$ cat src/rtl/alm_mult_arbiter.sv
// Round-robin arbiter in front of one shared signed 8x8 multiplier (exact or DR-ALM approximate),
// with a fixed-latency, globally stalled pipeline and id-tagged responses.
module alm_mult_arbiter #(
  parameter int NUM_REQ     = 4,
  parameter int TRUNC_WIDTH = 6,
  parameter int LAT         = 2
) (
  input  logic                       i_clk,
  input  logic                       i_rst,
  input  logic [NUM_REQ-1:0]         i_req_valid,
  output logic [NUM_REQ-1:0]         o_req_ready,
  input  logic [8*NUM_REQ-1:0]       i_req_a,
  input  logic [8*NUM_REQ-1:0]       i_req_b,
  input  logic [NUM_REQ-1:0]         i_req_exact,
  output logic                       o_rsp_valid,
  output logic [$clog2(NUM_REQ)-1:0] o_rsp_id,
  output logic [15:0]                o_rsp_z,
  input  logic                       i_rsp_ready,
  output logic                       o_busy,
  output logic [15:0]                o_op_cnt
);

  localparam int IDW = $clog2(NUM_REQ);
  localparam int FW  = TRUNC_WIDTH - 2;
  localparam int NST = LAT - 1;

  function automatic logic [2:0] lead_one(input logic [7:0] m);
    lead_one = '0;
    for (int i = 0; i < 8; i++)
      if (m[i]) lead_one = 3'(i);
  endfunction

  // Mitchell log multiply: each fraction keeps FW bits below the leading one with its LSB
  // forced to 1, which centres the truncation error instead of always rounding down.
  function automatic logic [15:0] enhanced_dr_alm_8bit_signed(input logic signed [7:0] a,
                                                              input logic signed [7:0] b);
    logic [7:0]    ma, mb, na, nb;
    logic [2:0]    ka, kb;
    logic [FW-1:0] fa, fb;
    logic [FW:0]   s;
    logic [3:0]    sh;
    logic [23:0]   p;
    logic [15:0]   mag;
    ma = a[7] ? 8'(-a) : 8'(a);
    mb = b[7] ? 8'(-b) : 8'(b);
    ka = lead_one(ma);
    kb = lead_one(mb);
    na = ma << (3'd7 - ka);
    nb = mb << (3'd7 - kb);
    fa = FW'(na >> (7 - FW)) | FW'(1);
    fb = FW'(nb >> (7 - FW)) | FW'(1);
    s  = {1'b0, fa} + {1'b0, fb};
    sh = {1'b0, ka} + {1'b0, kb};
    if (s[FW]) p = 24'(s) << (sh + 4'd1);
    else       p = 24'({1'b1, s[FW-1:0]}) << sh;
    mag = 16'(p >> FW);
    if (ma == 8'd0 || mb == 8'd0) enhanced_dr_alm_8bit_signed = '0;
    else if (a[7] ^ b[7])         enhanced_dr_alm_8bit_signed = 16'(-mag);
    else                          enhanced_dr_alm_8bit_signed = mag;
  endfunction

  logic [IDW-1:0]    ptr;
  logic              s0_v;
  logic signed [7:0] s0_a, s0_b;
  logic              s0_exact;
  logic [IDW-1:0]    s0_id;
  logic [NST-1:0]    s_v;
  logic [IDW-1:0]    s_id [NST];
  logic [15:0]       s_z  [NST];
  logic [15:0]       op_cnt;

  logic              stall, rsp_hs, found, accept;
  logic [IDW-1:0]    gidx;
  logic [NUM_REQ-1:0] gnt;
  logic signed [15:0] ea, eb;
  logic [15:0]       prod;

  assign stall  = o_rsp_valid & ~i_rsp_ready;
  assign rsp_hs = o_rsp_valid & i_rsp_ready;

  always_comb begin : arb
    logic [IDW-1:0] idx;
    found = 1'b0;
    gidx  = '0;
    gnt   = '0;
    idx   = '0;
    for (int k = 0; k < NUM_REQ; k++) begin
      idx = IDW'((int'(ptr) + k) % NUM_REQ);
      if (!found && i_req_valid[idx]) begin
        found = 1'b1;
        gidx  = idx;
      end
    end
    accept = found & ~stall;
    if (accept) gnt[gidx] = 1'b1;
  end

  assign o_req_ready = gnt;

  assign ea   = $signed({{8{s0_a[7]}}, s0_a});
  assign eb   = $signed({{8{s0_b[7]}}, s0_b});
  assign prod = s0_exact ? 16'(ea * eb) : enhanced_dr_alm_8bit_signed(s0_a, s0_b);

  always_ff @(posedge i_clk or posedge i_rst) begin
    if (i_rst) begin
      ptr      <= '0;
      s0_v     <= 1'b0;
      s0_a     <= '0;
      s0_b     <= '0;
      s0_exact <= 1'b0;
      s0_id    <= '0;
      s_v      <= '0;
      for (int i = 0; i < NST; i++) begin
        s_id[i] <= '0;
        s_z[i]  <= '0;
      end
      op_cnt   <= '0;
    end else begin
      if (rsp_hs) op_cnt <= op_cnt + 16'd1;
      if (!stall) begin
        s0_v <= accept;
        if (accept) begin
          s0_a     <= i_req_a[8*gidx +: 8];
          s0_b     <= i_req_b[8*gidx +: 8];
          s0_exact <= i_req_exact[gidx];
          s0_id    <= gidx;
          ptr      <= (gidx == IDW'(NUM_REQ - 1)) ? '0 : gidx + 1'b1;
        end
        // Bubbles move valid only; data registers keep their last payload.
        s_v[0] <= s0_v;
        if (s0_v) begin
          s_id[0] <= s0_id;
          s_z[0]  <= prod;
        end
        for (int i = 1; i < NST; i++) begin
          s_v[i] <= s_v[i-1];
          if (s_v[i-1]) begin
            s_id[i] <= s_id[i-1];
            s_z[i]  <= s_z[i-1];
          end
        end
      end
    end
  end

  assign o_rsp_valid = s_v[NST-1];
  assign o_rsp_id    = s_id[NST-1];
  assign o_rsp_z     = s_z[NST-1];
  assign o_busy      = s0_v | (|s_v);
  assign o_op_cnt    = op_cnt;

endmodule

$ cat config.mk
export PLATFORM = asap7
export DESIGN_NAME = alm_mult_arbiter
export DESIGN_NICKNAME = d
export VERILOG_FILES = /design/src/rtl/alm_mult_arbiter.sv
export SDC_FILE = /design/constraint.sdc
export NUM_CORES = 1
export LEC_CHECK = 0
export BUFFER_PORTS_ARGS = -buffer_cell BUFx2_ASAP7_75t_R
export CORE_MARGIN = 1
export CORE_UTILIZATION = 50
export CORNER = WC
export CTS_CLUSTER_SIZE = 25
export DETAILED_ROUTE_END_ITERATION = 10
export PLACE_DENSITY = 0.72
export SYNTH_ARGS = -nofsm -noshare
export SYNTH_HDL_FRONTEND = slang
export SYNTH_SLANG_ARGS = --single-unit
$ cat constraint.sdc
# times in ps, capacitances in fF
create_clock -name i_clk -period 1720 [get_ports i_clk]
set_clock_uncertainty 5 [all_clocks]
set_input_delay 172 -clock i_clk [delete_from_list [all_inputs] [get_ports i_clk]]
set_output_delay 172 -clock i_clk [all_outputs]
set_load 0.5 [all_outputs]
$ cat asap7_excerpts/config.mk
# From asap7/config.mk (excerpt)
# The design's config.mk overrides what is set with ?=.
export DONT_USE_CELLS          = *x1p*_ASAP7* *xp*_ASAP7*
export DONT_USE_CELLS          += SDF* ICG*
export IO_PLACER_H             ?= M4
export IO_PLACER_V             ?= M5
export PLACE_DENSITY ?= 0.60
export MIN_ROUTING_LAYER       ?= M2
export MIN_CLK_ROUTING_LAYER   ?= M4
export MAX_ROUTING_LAYER       ?= M7
$ cat asap7_excerpts/tech.lef
# From asap7/lef/asap7_tech_1x_201209.lef (excerpt)
LAYER M2
  TYPE ROUTING ;
  DIRECTION HORIZONTAL ;
  WIDTH 0.018 ;
  PITCH 0.045 0.036 ;
END M2
LAYER M3
  TYPE ROUTING ;
  DIRECTION VERTICAL ;
  PITCH 0.036 ;
  WIDTH 0.018 ;
END M3
LAYER M4
  TYPE ROUTING ;
  DIRECTION HORIZONTAL ;
  PITCH 0.048 ;
  WIDTH 0.024 ;
END M4
LAYER M5
  TYPE ROUTING ;
  DIRECTION VERTICAL ;
  PITCH 0.048 ;
  WIDTH 0.024 ;
END M5
LAYER M6
  TYPE ROUTING ;
  DIRECTION HORIZONTAL ;
  PITCH 0.064 ;
  WIDTH 0.032 ;
END M6
LAYER M7
  TYPE ROUTING ;
  DIRECTION VERTICAL ;
  PITCH 0.064 ;
  WIDTH 0.032 ;
  TYPE ROUTING ;
  DIRECTION VERTICAL ;
END M7
# From asap7/lef/asap7sc7p5t_28_R_1x_220121a.lef (excerpt)
SITE asap7sc7p5t
  CLASS CORE ;
  SIZE 0.054 BY 0.270 ;
END asap7sc7p5t
$ cat asap7_excerpts/setRC.tcl
# From asap7/setRC.tcl (excerpt)
# Resistance in kohm and capacitance in fF, per um of wire. Final timing uses extracted values instead.
set_layer_rc -layer M2 -resistance 4.62311E-02 -capacitance 1.84542E-01
set_layer_rc -layer M3 -resistance 3.63251E-02 -capacitance 1.53955E-01
set_layer_rc -layer M4 -resistance 2.03083E-02 -capacitance 1.89434E-01
set_layer_rc -layer M5 -resistance 1.93005E-02 -capacitance 1.71593E-01
set_layer_rc -layer M6 -resistance 1.18619E-02 -capacitance 1.76146E-01
set_layer_rc -layer M7 -resistance 1.25311E-02 -capacitance 1.47030E-01
set_wire_rc -signal -resistance 3.23151E-02 -capacitance 1.73323E-01
set_wire_rc -clock -resistance 5.13971E-02 -capacitance 1.44549E-01
$ cat asap7_excerpts/cells.lib
/* Excerpt of the cell library that the flow read, with its values unchanged. It holds, for a
   selection of cell families, the type with the most instances after synthesis of the first run.
   Some cells of the worst setup path after layout of the first run are included. Some of that
   path's arcs have their delay table, in full. Of an arc's conditions, only those that set its
   delay on the path are kept. Further tables are examples, with their first few index points only.
   Units and nominal conditions, the same in each file, are given once. Everything else is left out.
   */
/* asap7/lib/NLDM/asap7sc7p5t_AO_RVT_SS_nldm_211120.lib.gz */
library (asap7sc7p5t_AO_RVT_SS_nldm_211120) {
  delay_model : table_lookup;
  capacitive_load_unit (1,ff);
  leakage_power_unit : "1pW";
  time_unit : "1ps";
  voltage_unit : "1V";
  input_threshold_pct_fall : 50;
  input_threshold_pct_rise : 50;
  nom_temperature : 100;
  nom_voltage : 0.63;
  output_threshold_pct_fall : 50;
  output_threshold_pct_rise : 50;
  slew_lower_threshold_pct_fall : 10;
  slew_lower_threshold_pct_rise : 10;
  slew_upper_threshold_pct_fall : 90;
  slew_upper_threshold_pct_rise : 90;
  operating_conditions (PVT_0P63V_100C) {
    process : 1;
    temperature : 100;
    voltage : 0.63;
  }
  lu_table_template (delay_template_7x7_x1) {
    variable_1 : input_net_transition;
    variable_2 : total_output_net_capacitance;
  }
  cell (AO21x1_ASAP7_75t_R) {
    area : 0.08748;
    leakage_power () {
      value : 1595.57;
    }
    pin (Y) {
      direction : output;
      function : "(A1 * A2) + (B)";
      timing () {
        related_pin : "B";
        timing_sense : positive_unate;
        timing_type : combinational;
        when : "(!A1 * A2)";
        cell_fall (delay_template_7x7_x1) {
          index_1 ("5, 10, 20, 40, 80, 160, 320");
          index_2 ("0.72, 1.44, 2.88, 5.76, 11.52, 23.04, 46.08");
          values ( \
            "31.2939, 35.9284, 43.8623, 58.3496, 86.4216, 142.189, 253.517", \
            "32.5565, 37.1781, 45.1118, 59.6041, 87.6796, 143.442, 254.774", \
            "34.9007, 39.5338, 47.4676, 61.9615, 90.0488, 145.816, 257.153", \
            "39.6074, 44.2429, 52.202, 66.7101, 94.7986, 150.574, 261.908", \
            "46.4002, 51.3717, 59.6695, 74.382, 102.516, 158.295, 269.628", \
            "56.1711, 61.4026, 69.9784, 84.9869, 113.421, 169.265, 280.581", \
            "69.7435, 75.4813, 84.6152, 100.108, 128.731, 184.926, 296.471" \
          );
        }
      }
    }
    pin (A1) {
      direction : input;
      capacitance : 0.514506;
    }
    pin (A2) {
      direction : input;
      capacitance : 0.528252;
    }
    pin (B) {
      direction : input;
      capacitance : 0.529141;
    }
  }
}
/* asap7/lib/NLDM/asap7sc7p5t_INVBUF_RVT_SS_nldm_220122.lib.gz */
library (asap7sc7p5t_INVBUF_RVT_SS_nldm_211120) {
  cell (INVx1_ASAP7_75t_R) {
    area : 0.04374;
    leakage_power () {
      value : 707.158;
    }
    pin (Y) {
      direction : output;
      function : "!A";
    }
    pin (A) {
      direction : input;
      capacitance : 0.578766;
    }
  }
}
/* asap7/lib/NLDM/asap7sc7p5t_SEQ_RVT_SS_nldm_220123.lib */
library (asap7sc7p5t_SEQ_RVT_SS_nldm_220123) {
  power_lut_template (passive_power_template_7x1) {
    variable_1 : input_transition_time;
  }
  cell (DFFASRHQNx1_ASAP7_75t_R) {
    area : 0.37908;
    leakage_power () {
      value : 4004.39;
    }
    pin (QN) {
      direction : output;
      function : "IQN";
    }
    pin (CLK) {
      direction : input;
      capacitance : 0.433982;
      internal_power () {
        when : "(!D * !RESETN * !SETN * !QN)";
        rise_power (passive_power_template_7x1) {
          index_1 ("5, 10");
          values ( \
            "0.212268, 0.210696" \
          );
        }
      }
    }
    pin (D) {
      direction : input;
      capacitance : 0.527811;
    }
    pin (RESETN) {
      direction : input;
      capacitance : 0.704025;
    }
    pin (SETN) {
      direction : input;
      capacitance : 1.02641;
    }
    ff (IQN,IQNN) {
      clear : "!SETN";
      clocked_on : "CLK";
      next_state : "!D";
      preset : "!RESETN";
    }
  }
}
/* asap7/lib/NLDM/asap7sc7p5t_SIMPLE_RVT_SS_nldm_211120.lib.gz */
library (asap7sc7p5t_SIMPLE_RVT_SS_nldm_211120) {
  lu_table_template (delay_template_7x7_x1) {
    variable_1 : input_net_transition;
    variable_2 : total_output_net_capacitance;
  }
  power_lut_template (power_template_7x7_x1) {
    variable_1 : input_transition_time;
    variable_2 : total_output_net_capacitance;
  }
  cell (AND2x2_ASAP7_75t_R) {
    area : 0.08748;
    leakage_power () {
      value : 2258.46;
    }
    pin (Y) {
      direction : output;
      function : "(A * B)";
    }
    pin (A) {
      direction : input;
      capacitance : 0.447496;
    }
    pin (B) {
      direction : input;
      capacitance : 0.490388;
    }
  }
  cell (NOR2x1_ASAP7_75t_R) {
    area : 0.08748;
    leakage_power () {
      value : 1352.53;
    }
    pin (Y) {
      direction : output;
      function : "(!A * !B)";
      internal_power () {
        related_pin : "B";
        rise_power (power_template_7x7_x1) {
          index_1 ("5, 10");
          index_2 ("0.72, 1.44");
          values ( \
            "0.179063, 0.181669", \
            "0.174262, 0.177388" \
          );
        }
      }
    }
    pin (A) {
      direction : input;
      capacitance : 0.940205;
    }
    pin (B) {
      direction : input;
      capacitance : 0.955654;
    }
  }
  cell (OR5x1_ASAP7_75t_R) {
    area : 0.11664;
    pin (Y) {
      direction : output;
      function : "(A) + (B) + (C) + (D) + (E)";
      timing () {
        related_pin : "B";
        timing_sense : positive_unate;
        timing_type : combinational;
        cell_fall (delay_template_7x7_x1) {
          index_1 ("5, 10, 20, 40, 80, 160, 320");
          index_2 ("0.72, 1.44, 2.88, 5.76, 11.52, 23.04, 46.08");
          values ( \
            "63.3531, 70.4435, 81.6111, 99.6817, 130.613, 187.711, 299.419", \
            "64.3206, 71.3741, 82.5929, 100.613, 131.57, 188.662, 300.38", \
            "66.0854, 73.1558, 84.3325, 102.435, 133.337, 190.428, 302.153", \
            "69.7528, 76.8357, 87.997, 106.074, 137.014, 194.122, 305.833", \
            "77.7018, 84.7961, 96.0187, 114.054, 145.009, 202.145, 313.858", \
            "89.0034, 96.3263, 107.971, 126.615, 158.249, 215.455, 327.213", \
            "107.093, 114.879, 126.928, 146.015, 177.597, 236.131, 348.375" \
          );
        }
      }
    }
    pin (A) {
      direction : input;
      capacitance : 0.483058;
    }
    pin (B) {
      direction : input;
      capacitance : 0.434739;
    }
    pin (C) {
      direction : input;
      capacitance : 0.433194;
    }
    pin (D) {
      direction : input;
      capacitance : 0.434474;
    }
    pin (E) {
      direction : input;
      capacitance : 0.47167;
    }
  }
}
Word-level counts from Yosys, hierarchy flattened
Cells that the tools add are included.

word-level totals
  output and inout bits = 40
  input bits = 75
  bits in registers = 57
  word-level logic and storage cells = 98

operators by class
  multiply operators = 1
  reduce and logical (&&, ||, !) cells = 12
  mux-type cells = 42
  equality and inequality tests = 1
  bitwise gates (word level) = 7
  $add $sub $neg = 13
  $lt $le $gt $ge = 6
  shifts and indexed selects = 6

operators with widths
  kind                                                         number
  variable part select 32 x 6 -> 8 bit                         2
  2-to-1 mux 16 bit                                            3
  left shift 5 x 4 -> 20 bit                                   2
  2-to-1 mux 3 bit                                             12
  2-to-1 mux 20 bit                                            1
  adder 16 x 1 -> 16 bit (second input constant)               1
  logical NOT 8 bit                                            2
  multiplier 8 x 8 -> 16 bit                                   1
  2-to-1 mux 8 bit                                             2
  negator 16 bit                                               1
  negator 8 bit                                                2
  left shift 8 x 3 -> 7 bit                                    2
  less-than comparator 2 x 3 -> 1 bit (second input constant)  5
  2-to-1 mux 1 bit                                             12
  binary-select mux 1 bit (select 2 bit)                       5
  2-to-1 mux 2 bit                                             5
  subtractor 3 bit (first input constant)                      2
  adder 4 x 4 -> 5 bit                                         1
  adder 2 x 1 -> 2 bit (second input constant)                 2
  adder 2 bit (second input constant)                          2
  adder 3 x 3 -> 4 bit                                         1
  adder 4 x 1 -> 4 bit (second input constant)                 1
  logical AND 1 bit                                            4
  2-to-1 mux 4 bit                                             1
  10 further kinds                                             16

Longest topological paths before layout
Gate-level depths: netlist of the first run.

  word-level depth = 18
  mapped depth = 27
  depth with buffers taken out = 24

Worst setup path before layout of the first run
No wires, ideal clock.

  path kind = register -> register
  from = register s0_b[7]
  to = register s_z, in the netlist o_rsp_z[10]
  data arrival time = 1261.3 ps
  setup time = 10.6 ps
  period minus slack after synthesis = 1276.9 ps
  setup slack = 443.1 ps
  stages on the path, launching flop included = 25
  buffers on the path = 3
  path through = DFFASRHQNx1 -> BUFx4f -> INVx2 -> AND2x2 -> AO221x1 -> OR3x1 -> AOI21x1 -> AO32x1 -> NAND2x1 -> AO222x2 -> FAx1 -> INVx1 -> FAx1 -> INVx1 -> OA211x2 -> AO21x1 -> AO21x1 -> AO32x1 -> AO221x1 -> OR4x1 -> BUFx6f -> OR5x1 -> OA21x2 -> OA211x2 -> BUFx6f

between the ends
  word-level cells in the longest chain between the ends = 17
  elaborated cells on any way between the ends = 25
  those cells by class = add/sub (6); mul (1); shift (3); mux (12); bitwise (1); reduce/logical (2)

RTL lines
  element                                               RTL line  source
  start, declared                                       64        logic signed [7:0] s0_a, s0_b;
  start signal, assigned                                124       s0_b <= i_req_b[8*gidx +: 8];
  2-to-1 mux 8 bit                                      45        mb = b[7] ? 8'(-b) : 8'(b);
  2-to-1 mux 1 bit                                      30        if (m[i]) lead_one = 3'(i);
  2-to-1 mux 3 bit (6 in a row)                         30
  subtractor 3 bit                                      49        nb = mb << (3'd7 - kb);
  left shift 8 x 3 -> 7 bit                             49
  adder 4 x 4 -> 5 bit                                  52        s = {1'b0, fa} + {1'b0, fb};
  left shift 5 x 4 -> 20 bit, on equally long branches  55, 54
  2-to-1 mux 20 bit                                     54        if (s[FW]) p = 24'(s) << (sh + 4'd1);
  negator 16 bit                                        58        else if (a[7] ^ b[7]) enhanced_dr_alm_8bit_signed = 16'(-mag);
  2-to-1 mux 16 bit                                     58
  2-to-1 mux 16 bit                                     57        if (ma == 8'd0 || mb == 8'd0) enhanced_dr_alm_8bit_signed = '0;
  2-to-1 mux 16 bit *                                   102       assign prod = s0_exact ? 16'(ea * eb) : enhanced_dr_alm_8bit_signed(s0_a, s0_b);
  end signal, assigned by index                         139       s_z[i] <= s_z[i-1];
  end, declared                                         69        logic [15:0] s_z [NST];

Every way passes the cells marked *; elsewhere a longest branch is shown, timed or not.
A chain may end at the register's enable or synchronous reset.

Worst setup path after layout of the first run
  from = register s0_a[1]
  to = register s_z, in the netlist o_rsp_z[10]

between the ends
  word-level cells in the longest chain between the ends = 18
  elaborated cells on any way between the ends = 24
  those cells by class = add/sub (6); mul (1); shift (3); mux (12); reduce/logical (2)

RTL lines
  element                                               RTL line  source
  start, declared                                       64
  start signal, assigned                                123       s0_a <= i_req_a[8*gidx +: 8];
  negator 8 bit                                         44        ma = a[7] ? 8'(-a) : 8'(a);
  2-to-1 mux 8 bit                                      44
  2-to-1 mux 1 bit                                      30
  2-to-1 mux 3 bit (6 in a row)                         30
  subtractor 3 bit                                      48        na = ma << (3'd7 - ka);
  left shift 8 x 3 -> 7 bit                             48
  adder 4 x 4 -> 5 bit                                  52
  left shift 5 x 4 -> 20 bit, on equally long branches  55, 54
  2-to-1 mux 20 bit                                     54
  negator 16 bit                                        58
  2-to-1 mux 16 bit                                     58
  2-to-1 mux 16 bit                                     57
  2-to-1 mux 16 bit *                                   102

Marks and branches as above.

The excerpt's cells in the synthesized netlist of the first run
instances and area
  cell                           number  area of all instances (um^2)
  INVx1                          150     6.561
  NOR2x1                         86      7.523
  AO21x1                         81      7.086
  AND2x2                         64      5.599
  DFFASRHQNx1                    57      21.608
  OR5x1                          2       0.233
  types not in the excerpt (41)  535     67.155
  total                          975     115.765

Worst setup path after layout of the first run, arc by arc
With extracted wires. A load is pins plus wire; the timer also models wire resistance, so a delay can differ from the table's value at that load.

start of the path
  path kind = register -> register
  clock arrival at the launching flip-flop = 91.3 ps

arc by arc
  cell         timing arc  transitions   wire delay to the input (ps)  input transition (ps)  load (fF)  cell delay (ps)
  DFFASRHQNx1  CLK to QN   rise to rise  0.0                           30.8                   11.79      168.2
  BUFx2        A to Y      rise to rise  1.8                           190.4                  7.14       84.6
  OR2x2        A to Y      rise to rise  0.6                           61.5                   1.25       44.6
  OA21x2       B to Y      rise to rise  0.1                           21.0                   0.62       32.2
  OR4x1        D to Y      rise to rise  0.0                           18.3                   0.62       25.2
  AND4x1       C to Y      rise to rise  0.0                           19.7                   2.46       60.1
  AOI21x1      A1 to Y     rise to fall  0.2                           47.3                   9.93       64.6
  AO221x1      B2 to Y     fall to fall  1.1                           108.0                  0.61       64.7
  AO21x1       B to Y      fall to fall  0.0                           19.9                   0.72       34.9
  OA211x2      C to Y      fall to fall  0.1                           17.2                   0.63       55.8
  INVx1        A to Y      fall to rise  0.0                           20.1                   1.73       21.9
  FAx1         A to CON    rise to fall  0.1                           30.2                   0.68       27.7
  INVx1        A to Y      fall to rise  0.0                           33.9                   1.72       26.6
  FAx1         A to SN     rise to rise  0.1                           33.4                   3.97       148.8
  INVx1        A to Y      rise to fall  0.2                           195.6                  2.33       58.2
  OA211x2      A1 to Y     fall to fall  0.1                           67.2                   0.57       59.4
  AO21x1       B to Y      fall to fall  0.0                           20.2                   0.68       34.7
  AO21x1       B to Y      fall to fall  0.1                           14.7                   1.50       38.6
  AO32x1       B1 to Y     fall to fall  0.1                           25.2                   2.11       57.1
  AO221x1      C to Y      fall to fall  0.2                           32.9                   1.51       56.8
  OR4x1        B to Y      fall to fall  0.1                           28.1                   5.73       90.4
  OR5x1        B to Y      fall to fall  0.6                           74.1                   0.66       75.9
  OA21x2       B to Y      fall to fall  0.1                           26.1                   0.40       29.2
  OA211x2      B to Y      fall to fall  0.0                           12.8                   0.65       51.8

at the end point
  data arrival time = 1508.9 ps
  required time = 1801.7 ps
  setup slack = 292.8 ps

==> results of run 1 <==
## routing by layer
metal / global-route usage / up-vias / share of wire / wire (µm)
M1: - / 3323 / - / -
M2: 0.226 / 4762 / 0.38 / 882
M3: 0.188 / 570 / 0.49 / 1130
M4: 0.0344 / 51 / 0.12 / 275
M5: 0.0160 / 0 / 0.016 / 37
M6: 0 / 0 / 0 / 0
M7: 0 / - / 0 / 0
## cell type report
cell class                 instances  share of cell area
multi-input combinational        694               0.641
sequential                        57               0.170
timing repair buffer             134              0.0769
inverter                         152              0.0528
tap                              112              0.0257
tie                               57              0.0196
clock buffer                      11              0.0105
clock inverter                     5             0.00345
## flip-flops by register name (all words and copies together), names as in the netlist
signal and flops:
ptr 2, s0_v 1, o_rsp_z 16, o_rsp_id 2
s0_a 8, o_rsp_valid 1, s0_id 2, o_op_cnt 16
s0_exact 1, s0_b 8
## placed cells by master, fill, tap and decap left out, types with 15 or more instances in the layout
| cell | instances |
|---|---|
| BUFx2 | 134 |
| INVx1 | 149 |
| AND3x1 | 29 |
| DFFASRHQNx1 | 57 |
| AOI21x1 | 19 |
| OA21x2 | 26 |
| AO21x1 | 81 |
| AND2x2 | 64 |
| TIEHIx1 | 57 |
| XOR2x2 | 16 |
| AO221x1 | 16 |
| MAJx2 | 15 |
| NOR2x1 | 86 |
| AO222x2 | 18 |
| OR3x1 | 31 |
| OR2x2 | 43 |
| FAx1 | 53 |
| XNOR2x2 | 54 |
| NAND2x1 | 33 |
| OAI21x1 | 16 |
## cell families (layout without fill, tap and decap cells)
logic type,count (synthesis),in the layout
AND/OR/NAND/NOR,318,318
other,1,57
AO/OA/AOI/OAI,235,235
flip-flops,57,57
XOR/XNOR,73,73
adder cells (fa/ha/maj),68,68
buffers and inverters,223,302
## path summary, 6_finish.rpt
kind                                  from          end
worst min register to register  o_rsp_z[3]   o_rsp_z[3]
worst min-delay path            o_rsp_z[3]   o_rsp_z[3]
worst max-delay path               s0_a[1]  o_rsp_z[10]
max in group asynchronous            i_rst  o_op_cnt[8]
worst max register to register     s0_a[1]  o_rsp_z[10]
min in group asynchronous            i_rst  o_op_cnt[7]
## through the flow
stage / cells / utilization
CTS: 1222 / 0.553
detailed placement: 1206 / 0.546
global route: 1222 / 0.553
finish: 1222 / 0.553
global placement: 1206 / 0.546
floorplan: 1031 / -
==> key figures, run 1 <==
Run status
  • Run status: complete, no violations

Worst setup path
  • Peak per-stage delay on the critical path: 168 ps
  • Critical path class: flip-flop to flip-flop
  • Data arrival time of the worst path: 1509 ps
  • CP Capture Type: flip-flop
  • Worst Setup Start Kind: flip-flop
  • Delay-heaviest family, CP: compound AO/OA/AOI/OAI gates
  • Crit path depth: 23
  • Crit path cell chain: BUFx2 > OR2x2 > OA21x2 > OR4x1 > AND4x1 > AOI21x1 > AO221x1 > AO21x1 > OA211x2 > INVx1 > FAx1 > INVx1 > FAx1 > INVx1 > OA211x2 > AO21x1 > AO21x1 > AO32x1 > AO221x1 > OR4x1 > OR5x1 > OA21x2 > OA211x2
  • Crit-path max FO: 13
  • R2R setup slack: 293 ps
  • Reg2reg path depth: 23
  • WP buf/inv: 4
  • Slowest-stage cell, CP: DFFASRHQNx1
  • CP Data Required Time: 1802 ps

Drt
  • DR iter-0 viols: 381
  • Post-route antenna net violation count: 0
  • Total iterations of the first detailed-routing run: 4
  • Wire per inst: 1.90 µm
  • Number of vias per cell: 7.12
  • DRC viols: 0
  • Final wirelength: 2320 µm
  • Via count: 8706

Synthesis
  • Yosys reg bits: 57
  • XOR/XNOR Fraction of Synth Area: 0.102
  • Synth unique cells: 47
  • Cells after synthesis: 975
  • Ys async rst share: 1.00
  • Sequential cell area fraction in the yosys report: 0.187
  • Yosys top cell area share: 0.187
  • Top FF cell, synth: DFFASRHQNx1
  • Largest family of logic cells by synthesized area: simple AND/OR/NAND/NOR gates
  • Synth top area cells: DFFASRHQNx1, FAx1, XNOR2x2
  • Adder-cell share of the synthesized area: 0.110
  • Avg Cell Area, Syn: 0.119 µm²
  • Synth warn: 1
  • Most common cell in the synthesized netlist: INVx1
  • Compound-gate portion of the synthesized area: 0.242
  • Top post-synthesis cells by count: INVx1, NOR2x1, AO21x1
  • Mapped Area: 116 µm²
  • Leading area contributor after synthesis: DFFASRHQNx1
  • Simple-Gate Fraction of Synth Area: 0.249

Global routing
  • Pin count of the biggest net entering global routing: 32
  • Grt total ovfl: 0
  • Total GRT Usage: 0.0951
  • Vias in the first global route: 8007
  • First-pass GRT wire length: 3790 µm

Floorplanning
  • Ports: 115
  • Num rows: 56
  • Die area: 296 µm²
  • Initial Util: 0.505
  • Die height: 17.2 µm
  • Core ar.: 229 µm²
  • Die W: 17.2 µm

CTS
  • Post-CTS Hold Buffers: 0
  • Worst-skew pair later-pin latency: 94 ps
  • Clk slew on worst S/H paths: 31 ps
  • TritonCTS clock tree: built
  • Root Buffer: BUFx4
  • Clock buffer depth: 2
  • CTS Sinks: 57
  • CTS buffer count: 9
  • Postcts setup bufs: 0
  • Resize count post-CTS: 0
  • Number of H-tree levels: 3

Finish
  • Fillers: 1295
  • Synthesis-to-finish area growth: 9.67%
  • Final instance area: 127 µm²
  • Area of the multi-input gates: 81.4 µm²
  • # nets final: 1233
  • Number of diodes: 0
  • Share of cells above drive strength 1: 0.380
  • Seq. cell area: 21.6 µm²

STA
  • RSZ-0062 raised after global routing: false
  • Setup TNS: 0 ps
  • Final Cycle Share: 0.830
  • Tightest Pin Transition: 256 ps
  • PnR worst setup slack: 293 ps
  • Tmin final: 1427 ps
  • WHS: 78.2 ps
  • Headroom to the max-slew limit: 0.200
  • Fin. max-slew vios: 0
  • Final setup fails: 0
  • Endpoints failing hold: 0
  • FMAX: 0.701 GHz

Place
  • Routability cong.: 0.621
  • DP Area: 125 µm²
  • DP Wirelength: 1890 µm
  • Place WS: 302 ps
  • # port buffers: 114

Worst hold path
  • Worst hold path depth: 1
  • Worst Hold Class: flip-flop to flip-flop

Run
  • Max_cap viols: 0
Power of run 1 is left out: the tool's default activity adds up to more than one toggle a clock period on the data nets, which glitch-free logic cannot reach.
==> run 2, diff against run 1 <==
Clock period 1720 ps to 1404 ps, I/O delays scaled along.
==> run 2 against run 1 <==
  * Via count fell by 0.34%
  * Maximum frequency rose by 5.5%
  * Non-clock buffer count rose by 7
  * First-iteration DRC count fell by 26%
  * Core utilization rose by 0.27 points
  * Sequential share of layout area fell by 0.084 points
  * Register-to-register slack got worse by 240 ps
  * Critical path depth fell by 2
  * Cell area rose by 0.49%
  * Final cell count rose by 0.57%
==> key figures, run 2 (synthesis gave the netlist of run 1 again) <==
STA
  • Fin. max-slew vios: 0 (unchanged)
  • Endpoints failing hold: 0 (unchanged)
  • Final setup fails: 0 (unchanged)
  • Final Cycle Share: 0.964 (+0.134)
  • Setup TNS: 0 ps (unchanged)
  • Tightest Pin Transition: 255 ps (-0.773 ps)
  • Tmin final: 1353 ps (-74.0 ps)
  • RSZ-0062 raised after global routing: false
  • Headroom to the max-slew limit: 0.202 (+0.00242)
  • PnR worst setup slack: 50.8 ps (-242 ps)
  • FMAX: 0.739 GHz (+5.5%)

CTS
  • TritonCTS clock tree: built
  • Worst-skew pair later-pin latency: 93 ps (about the same)
  • CTS buffer count: 9 (unchanged)
  • CTS Sinks: 57 (unchanged)
  • Resize count post-CTS: 0 (unchanged)
  • Root Buffer: BUFx4
  • Number of H-tree levels: 3 (unchanged)
  • Clk slew on worst S/H paths: 37 ps (+6 ps)
  • Postcts setup bufs: 0 (unchanged)
  • Post-CTS Hold Buffers: 0 (unchanged)
  • Clock buffer depth: 2 (unchanged)

Drt
  • Total iterations of the first detailed-routing run: 4 (unchanged)
  • Post-route antenna net violation count: 0 (unchanged)
  • Wire per inst: 1.88 µm (-1.1%)
  • Final wirelength: 2310 µm (-0.52%)
  • DRC viols: 0 (unchanged)
  • Via count: 8676 (-0.34%)
  • Number of vias per cell: 7.06 (-0.91%)
  • DR iter-0 viols: 281 (-26%)

Worst setup path
  • Peak per-stage delay on the critical path: 149 ps (-19 ps)
  • Data arrival time of the worst path: 1412 ps (-97 ps)
  • WP buf/inv: 2 (-2)
  • Delay-heaviest family, CP: compound AO/OA/AOI/OAI gates
  • Slowest-stage cell, CP: FAx1
  • Critical path class: flip-flop to flip-flop
  • Crit-path max FO: 9 (-4)
  • Worst Setup Start Kind: flip-flop
  • CP Data Required Time: 1463 ps (-339 ps)
  • CP Capture Type: flip-flop
  • Crit path cell chain: AND4x1 > NAND2x2 > AND2x2 > OR3x1 > AOI21x1 > AO32x1 > NAND2x1 > AO222x2 > FAx1 > INVx1 > FAx1 > INVx1 > OA211x2 > AO21x1 > AO21x1 > AO32x1 > AO221x1 > OR4x1 > OA21x2 > XOR2x2 > AO221x1

Global routing
  • Grt total ovfl: 0 (unchanged)
  • Pin count of the biggest net entering global routing: 36 (+13%)
  • First-pass GRT wire length: 3800 µm (+0.37%)
  • Total GRT Usage: 0.0949 (-0.000182)
  • Vias in the first global route: 7841 (-2.1%)

Finish
  • Area of the multi-input gates: 81.4 µm² (unchanged)
  • Number of diodes: 0 (unchanged)
  • Share of cells above drive strength 1: 0.384 (+0.00388)
  • Fillers: 1220 (-5.8%)
  • Commonest non-fill, non-tap cell in the layout: INVx1
  • Synthesis-to-finish area growth: 10.2%
  • # nets final: 1240 (+0.57%)
  • Commonest non-fill, non-tap cells in the layout: INVx1, BUFx2, NOR2x1, AO21x1, AND2x2
  • Non-filler cells in the finished layout: 1229 (+0.57%)
  • Seq. cell area: 21.6 µm² (unchanged)

Floorplanning
  • Num rows: 56 (unchanged)
  • Ports: 115 (unchanged)
  • Core ar.: 229 µm² (unchanged)
  • Die W: 17.2 µm (unchanged)
  • Initial Util: 0.505 (unchanged)
  • Die height: 17.2 µm (unchanged)
  • Die area: 296 µm² (unchanged)

Place
  • Place WS: 60.0 ps (-242 ps)
  • DP Wirelength: 1890 µm (+0.34%)
  • # port buffers: 114 (unchanged)
  • Placed Instances: 1213 (+0.58%)
  • Routability cong.: 0.603 (-2.9%)

Run
  • Max_cap viols: 0 (unchanged)

Worst hold path
  • Worst Hold Class: primary input to async pin

Run status
  • Run status: complete, no violations
==> run 2: metal layers <==
layer	vias up	GRT usage	wire length, µm	share of wire
M1	3338	-	-	-
M2	4741	0.224	866	0.37
M3	557	0.187	1130	0.49
M4	40	0.0407	292	0.13
M5	0	0.0123	24	0.010
M6	0	0	0	0
M7	-	0	0	0
==> run 2: through the flow <==
stage                     instance area, µm²  utilization  hold slack, ps
after global routing                     128        0.556            54.3
final                                    128        0.556            58.1
after floorplan                          118            -            75.3
after detailed placement                 126        0.548            79.9
after CTS                                128        0.556            57.8
after global placement                   126        0.548            79.0
==> run 2: worst paths after layout <==
| kind | from | end | slack [ps] | cells past startpoint |
|---|---|---|---|---|
| max | s0_b[1] | o_rsp_z[12] | 51 | 21 |
| min in group i_clk | o_rsp_z[2] | o_rsp_z[2] | 78 | 1 |
| max reg2reg | s0_b[1] | o_rsp_z[12] | 51 | 21 |
| min | i_rst | o_op_cnt[15] | 58 | 2 |
| min reg2reg | o_rsp_z[2] | o_rsp_z[2] | 78 | 1 |
| max in group asynchronous | i_rst | s0_b[7] | 1150 | 3 |
==> run 2: cell type report <==
class                   instances  area share
inverters                     152      0.0526
clock inverters                 7     0.00674
flip-flops and latches         57       0.169
clock buffers                   9     0.00720
tie cells                      57      0.0195
multi-input cells             694       0.638
repair buffers                141      0.0814
well taps                     112      0.0256
Power of run 2 is left out for the same reason.
==> run 3, diff against run 2 <==
Settings changed: RECOVER_POWER from default to 50.
Clock period 1404 ps to 1590 ps, I/O delays scaled along.
==> run 3 against run 2 <==
  * Cell area shrank 0.46%
  * Sequential share of layout area grew 0.078 points
  * First-iteration DRC count grew 17%
  * Core utilization shrank 0.25 points
  * Critical endpoint is now o_rsp_z[10]
  * Wire length grew 0.26%
  * Maximum frequency shrank 4.0%
==> key figures, run 3 (synthesis gave the netlist of run 1 again) <==
Run status
  • Run status: complete, no violations

STA
  • Endpoints failing hold: 0 (unchanged)
  • Tightest Pin Transition: 312 ps (+56.2 ps)
  • Setup TNS: 0 ps (unchanged)
  • Final Cycle Share: 0.887 (-0.0771)
  • Final setup fails: 0 (unchanged)
  • Fin. max-slew vios: 0 (unchanged)
  • FMAX: 0.709 GHz (-4.0%)
  • Tmin final: 1410 ps (+56.7 ps)
  • WHS: 79.0 ps (+21.0 ps)
  • RSZ-0062 raised after global routing: false
  • Headroom to the max-slew limit: 0.0265 (-0.176)

Place
  • Routability cong.: 0.626 (+3.8%)
  • DP Wirelength: 1900 µm (+0.19%)
  • DP Area: 125 µm² (-0.43%)
  • # port buffers: 114 (unchanged)

Floorplanning
  • Die area: 296 µm² (unchanged)
  • Num rows: 56 (unchanged)
  • Initial Util: 0.505 (unchanged)
  • Core ar.: 229 µm² (unchanged)
  • Ports: 115 (unchanged)
  • Die height: 17.2 µm (unchanged)
  • Die W: 17.2 µm (unchanged)

Worst setup path
  • Reg2reg path depth: 20 (-4.8%)
  • WP buf/inv: 3 (+1)
  • Critical path class: flip-flop to flip-flop
  • Worst Setup Start Kind: flip-flop
  • Data arrival time of the worst path: 1491 ps (+79 ps)
  • Slowest-stage cell, CP: DFFASRHQNx1
  • Worst path most repeated cell: AO221x1
  • R2R setup slack: 180 ps (+129 ps)
  • CP Capture Type: flip-flop
  • Crit-path max FO: 17 (+8)
  • Delay-heaviest family, CP: simple AND/OR/NAND/NOR gates
  • Crit path cell chain: AND3x2 > AND2x4 > AOI211x1 > AO221x1 > AOI21x1 > NAND2x1 > FAx1 > INVx1 > FAx1 > BUFx2 > INVx1 > AND3x1 > NOR2x1 > AO221x1 > AO32x1 > AO221x1 > OR4x1 > OR5x1 > OA21x2 > OA211x2
  • Reg2reg start: s0_a[2]
  • CP Data Required Time: 1671 ps (+209 ps)
  • Peak per-stage delay on the critical path: 192 ps (+42 ps)
  • Worst r2r dst: o_rsp_z[10]

CTS
  • Root Buffer: BUFx4
  • Clk slew on worst S/H paths: 33 ps (-5 ps)
  • TritonCTS clock tree: built
  • Postcts setup bufs: 0 (unchanged)
  • CTS buffer count: 9 (unchanged)
  • Post-CTS Hold Buffers: 0 (unchanged)
  • Resize count post-CTS: 0 (unchanged)
  • Number of H-tree levels: 3 (unchanged)
  • CTS Sinks: 57 (unchanged)
  • Worst-skew pair later-pin latency: 93 ps (about the same)
  • Clock buffer depth: 2 (unchanged)

Worst hold path
  • Hold wc startpoint: o_rsp_z[14]
  • Worst Hold Class: flip-flop to flip-flop
  • Worst hold path depth: 1
  • WHS Endpoint: o_rsp_z[14]

Global routing
  • Total GRT Usage: 0.0955 (+0.000608)
  • First-pass GRT wire length: 3800 µm (about the same)
  • Vias in the first global route: 7810 (-0.40%)
  • M4 usage: 0.0365 (-0.00418)
  • Pin count of the biggest net entering global routing: 37 (+2.8%)
  • Grt total ovfl: 0 (unchanged)
  • Routing usage on M2: 0.229 (+0.00459)
  • Grt peak-use layer: M2
  • GR Util M3: 0.189 (+0.00261)

Run
  • Max_cap viols: 0 (unchanged)

Drt
  • DRC viols: 0 (unchanged)
  • Post-route antenna net violation count: 0 (unchanged)
  • DR iter-0 viols: 330 (+17%)
  • Final wirelength: 2320 µm (+0.26%)
  • Wire per inst: 1.89 µm (+0.75%)
  • Number of vias per cell: 7.06 (about the same)
  • Via count: 8631 (-0.52%)
  • Total iterations of the first detailed-routing run: 6 (+2)

Finish
  • Fillers: 1277 (+4.7%)
  • # nets final: 1234 (-0.48%)
  • Number of diodes: 0 (unchanged)
  • Fin util: 0.554 (-0.00254)
  • Synthesis-to-finish area growth: 9.71%
  • Commonest non-fill, non-tap cell in the layout: INVx1
  • Share of cells above drive strength 1: 0.380 (-0.00423)
  • Final instance area: 127 µm² (-0.46%)
  • Commonest non-fill, non-tap cells in the layout: INVx1, BUFx2, NOR2x1, AO21x1, AND2x2
[run 3: cell types whose count changed in the layout (fill, tap and decap cells not counted)]
cell          change
INVx5             -1
BUFx2             -3
BUFx3             -2
INVx3             -1
CKINVDCx5p33      -1
INVx1             +1
BUFx10            +2
BUFx6f            -1
[run 3: routing by layer]
metal | routed length (µm) | up-vias
M1 | - | 3327
M2 | 861 | 4657
M3 | 1130 | 586
M4 | 291 | 59
M5 | 35 | 2
M6 | 0 | 0
M7 | 0 | -
[run 3: layout make-up]
type	count	area, µm²	area share
Clock inverter	5	0.437	0.00344
Inverter	152	6.68	0.0526
Tap cell	112	3.27	0.0257
Timing Repair Buffer	135	9.84	0.0775
Tie cell	57	2.49	0.0196
Multi-Input combinational cell	694	81.4	0.641
Sequential cell	57	21.6	0.170
Clock buffer	11	1.33	0.0104
[run 3: per-stage QoR]
step           instances  setup slack (ps)
5_1_grt             1223               141
4_1_cts             1223               196
3_3_place_gp        1207               219
6_report            1223               180
2_1_floorplan       1031               313
3_5_place_dp        1207               199
[run 3: worst max-delay path by stage]
stage	startpoint	to	slack (ps)	depth (start not counted)
global placement	s0_a[2]	o_rsp_z[10]	219	20
CTS	s0_a[2]	o_rsp_z[10]	196	20
global route	s0_a[2]	o_rsp_z[12]	141	20
finish	s0_a[2]	o_rsp_z[10]	180	20
floorplan	s0_b[7]	o_rsp_z[10]	313	24
detailed placement	s0_a[2]	o_rsp_z[10]	199	20
[run 3: worst register-to-register path: cells and delay by family (launching register included)]
| kind | cells | stage delay [ps] |
|---|---|---|
| simple gates | 7 | 445 |
| compound gates | 8 | 426 |
| flops | 1 | 192 |
| fa+ha+maj | 2 | 179 |
| buf+inv | 3 | 158 |
Power of run 3 is left out for the same reason.
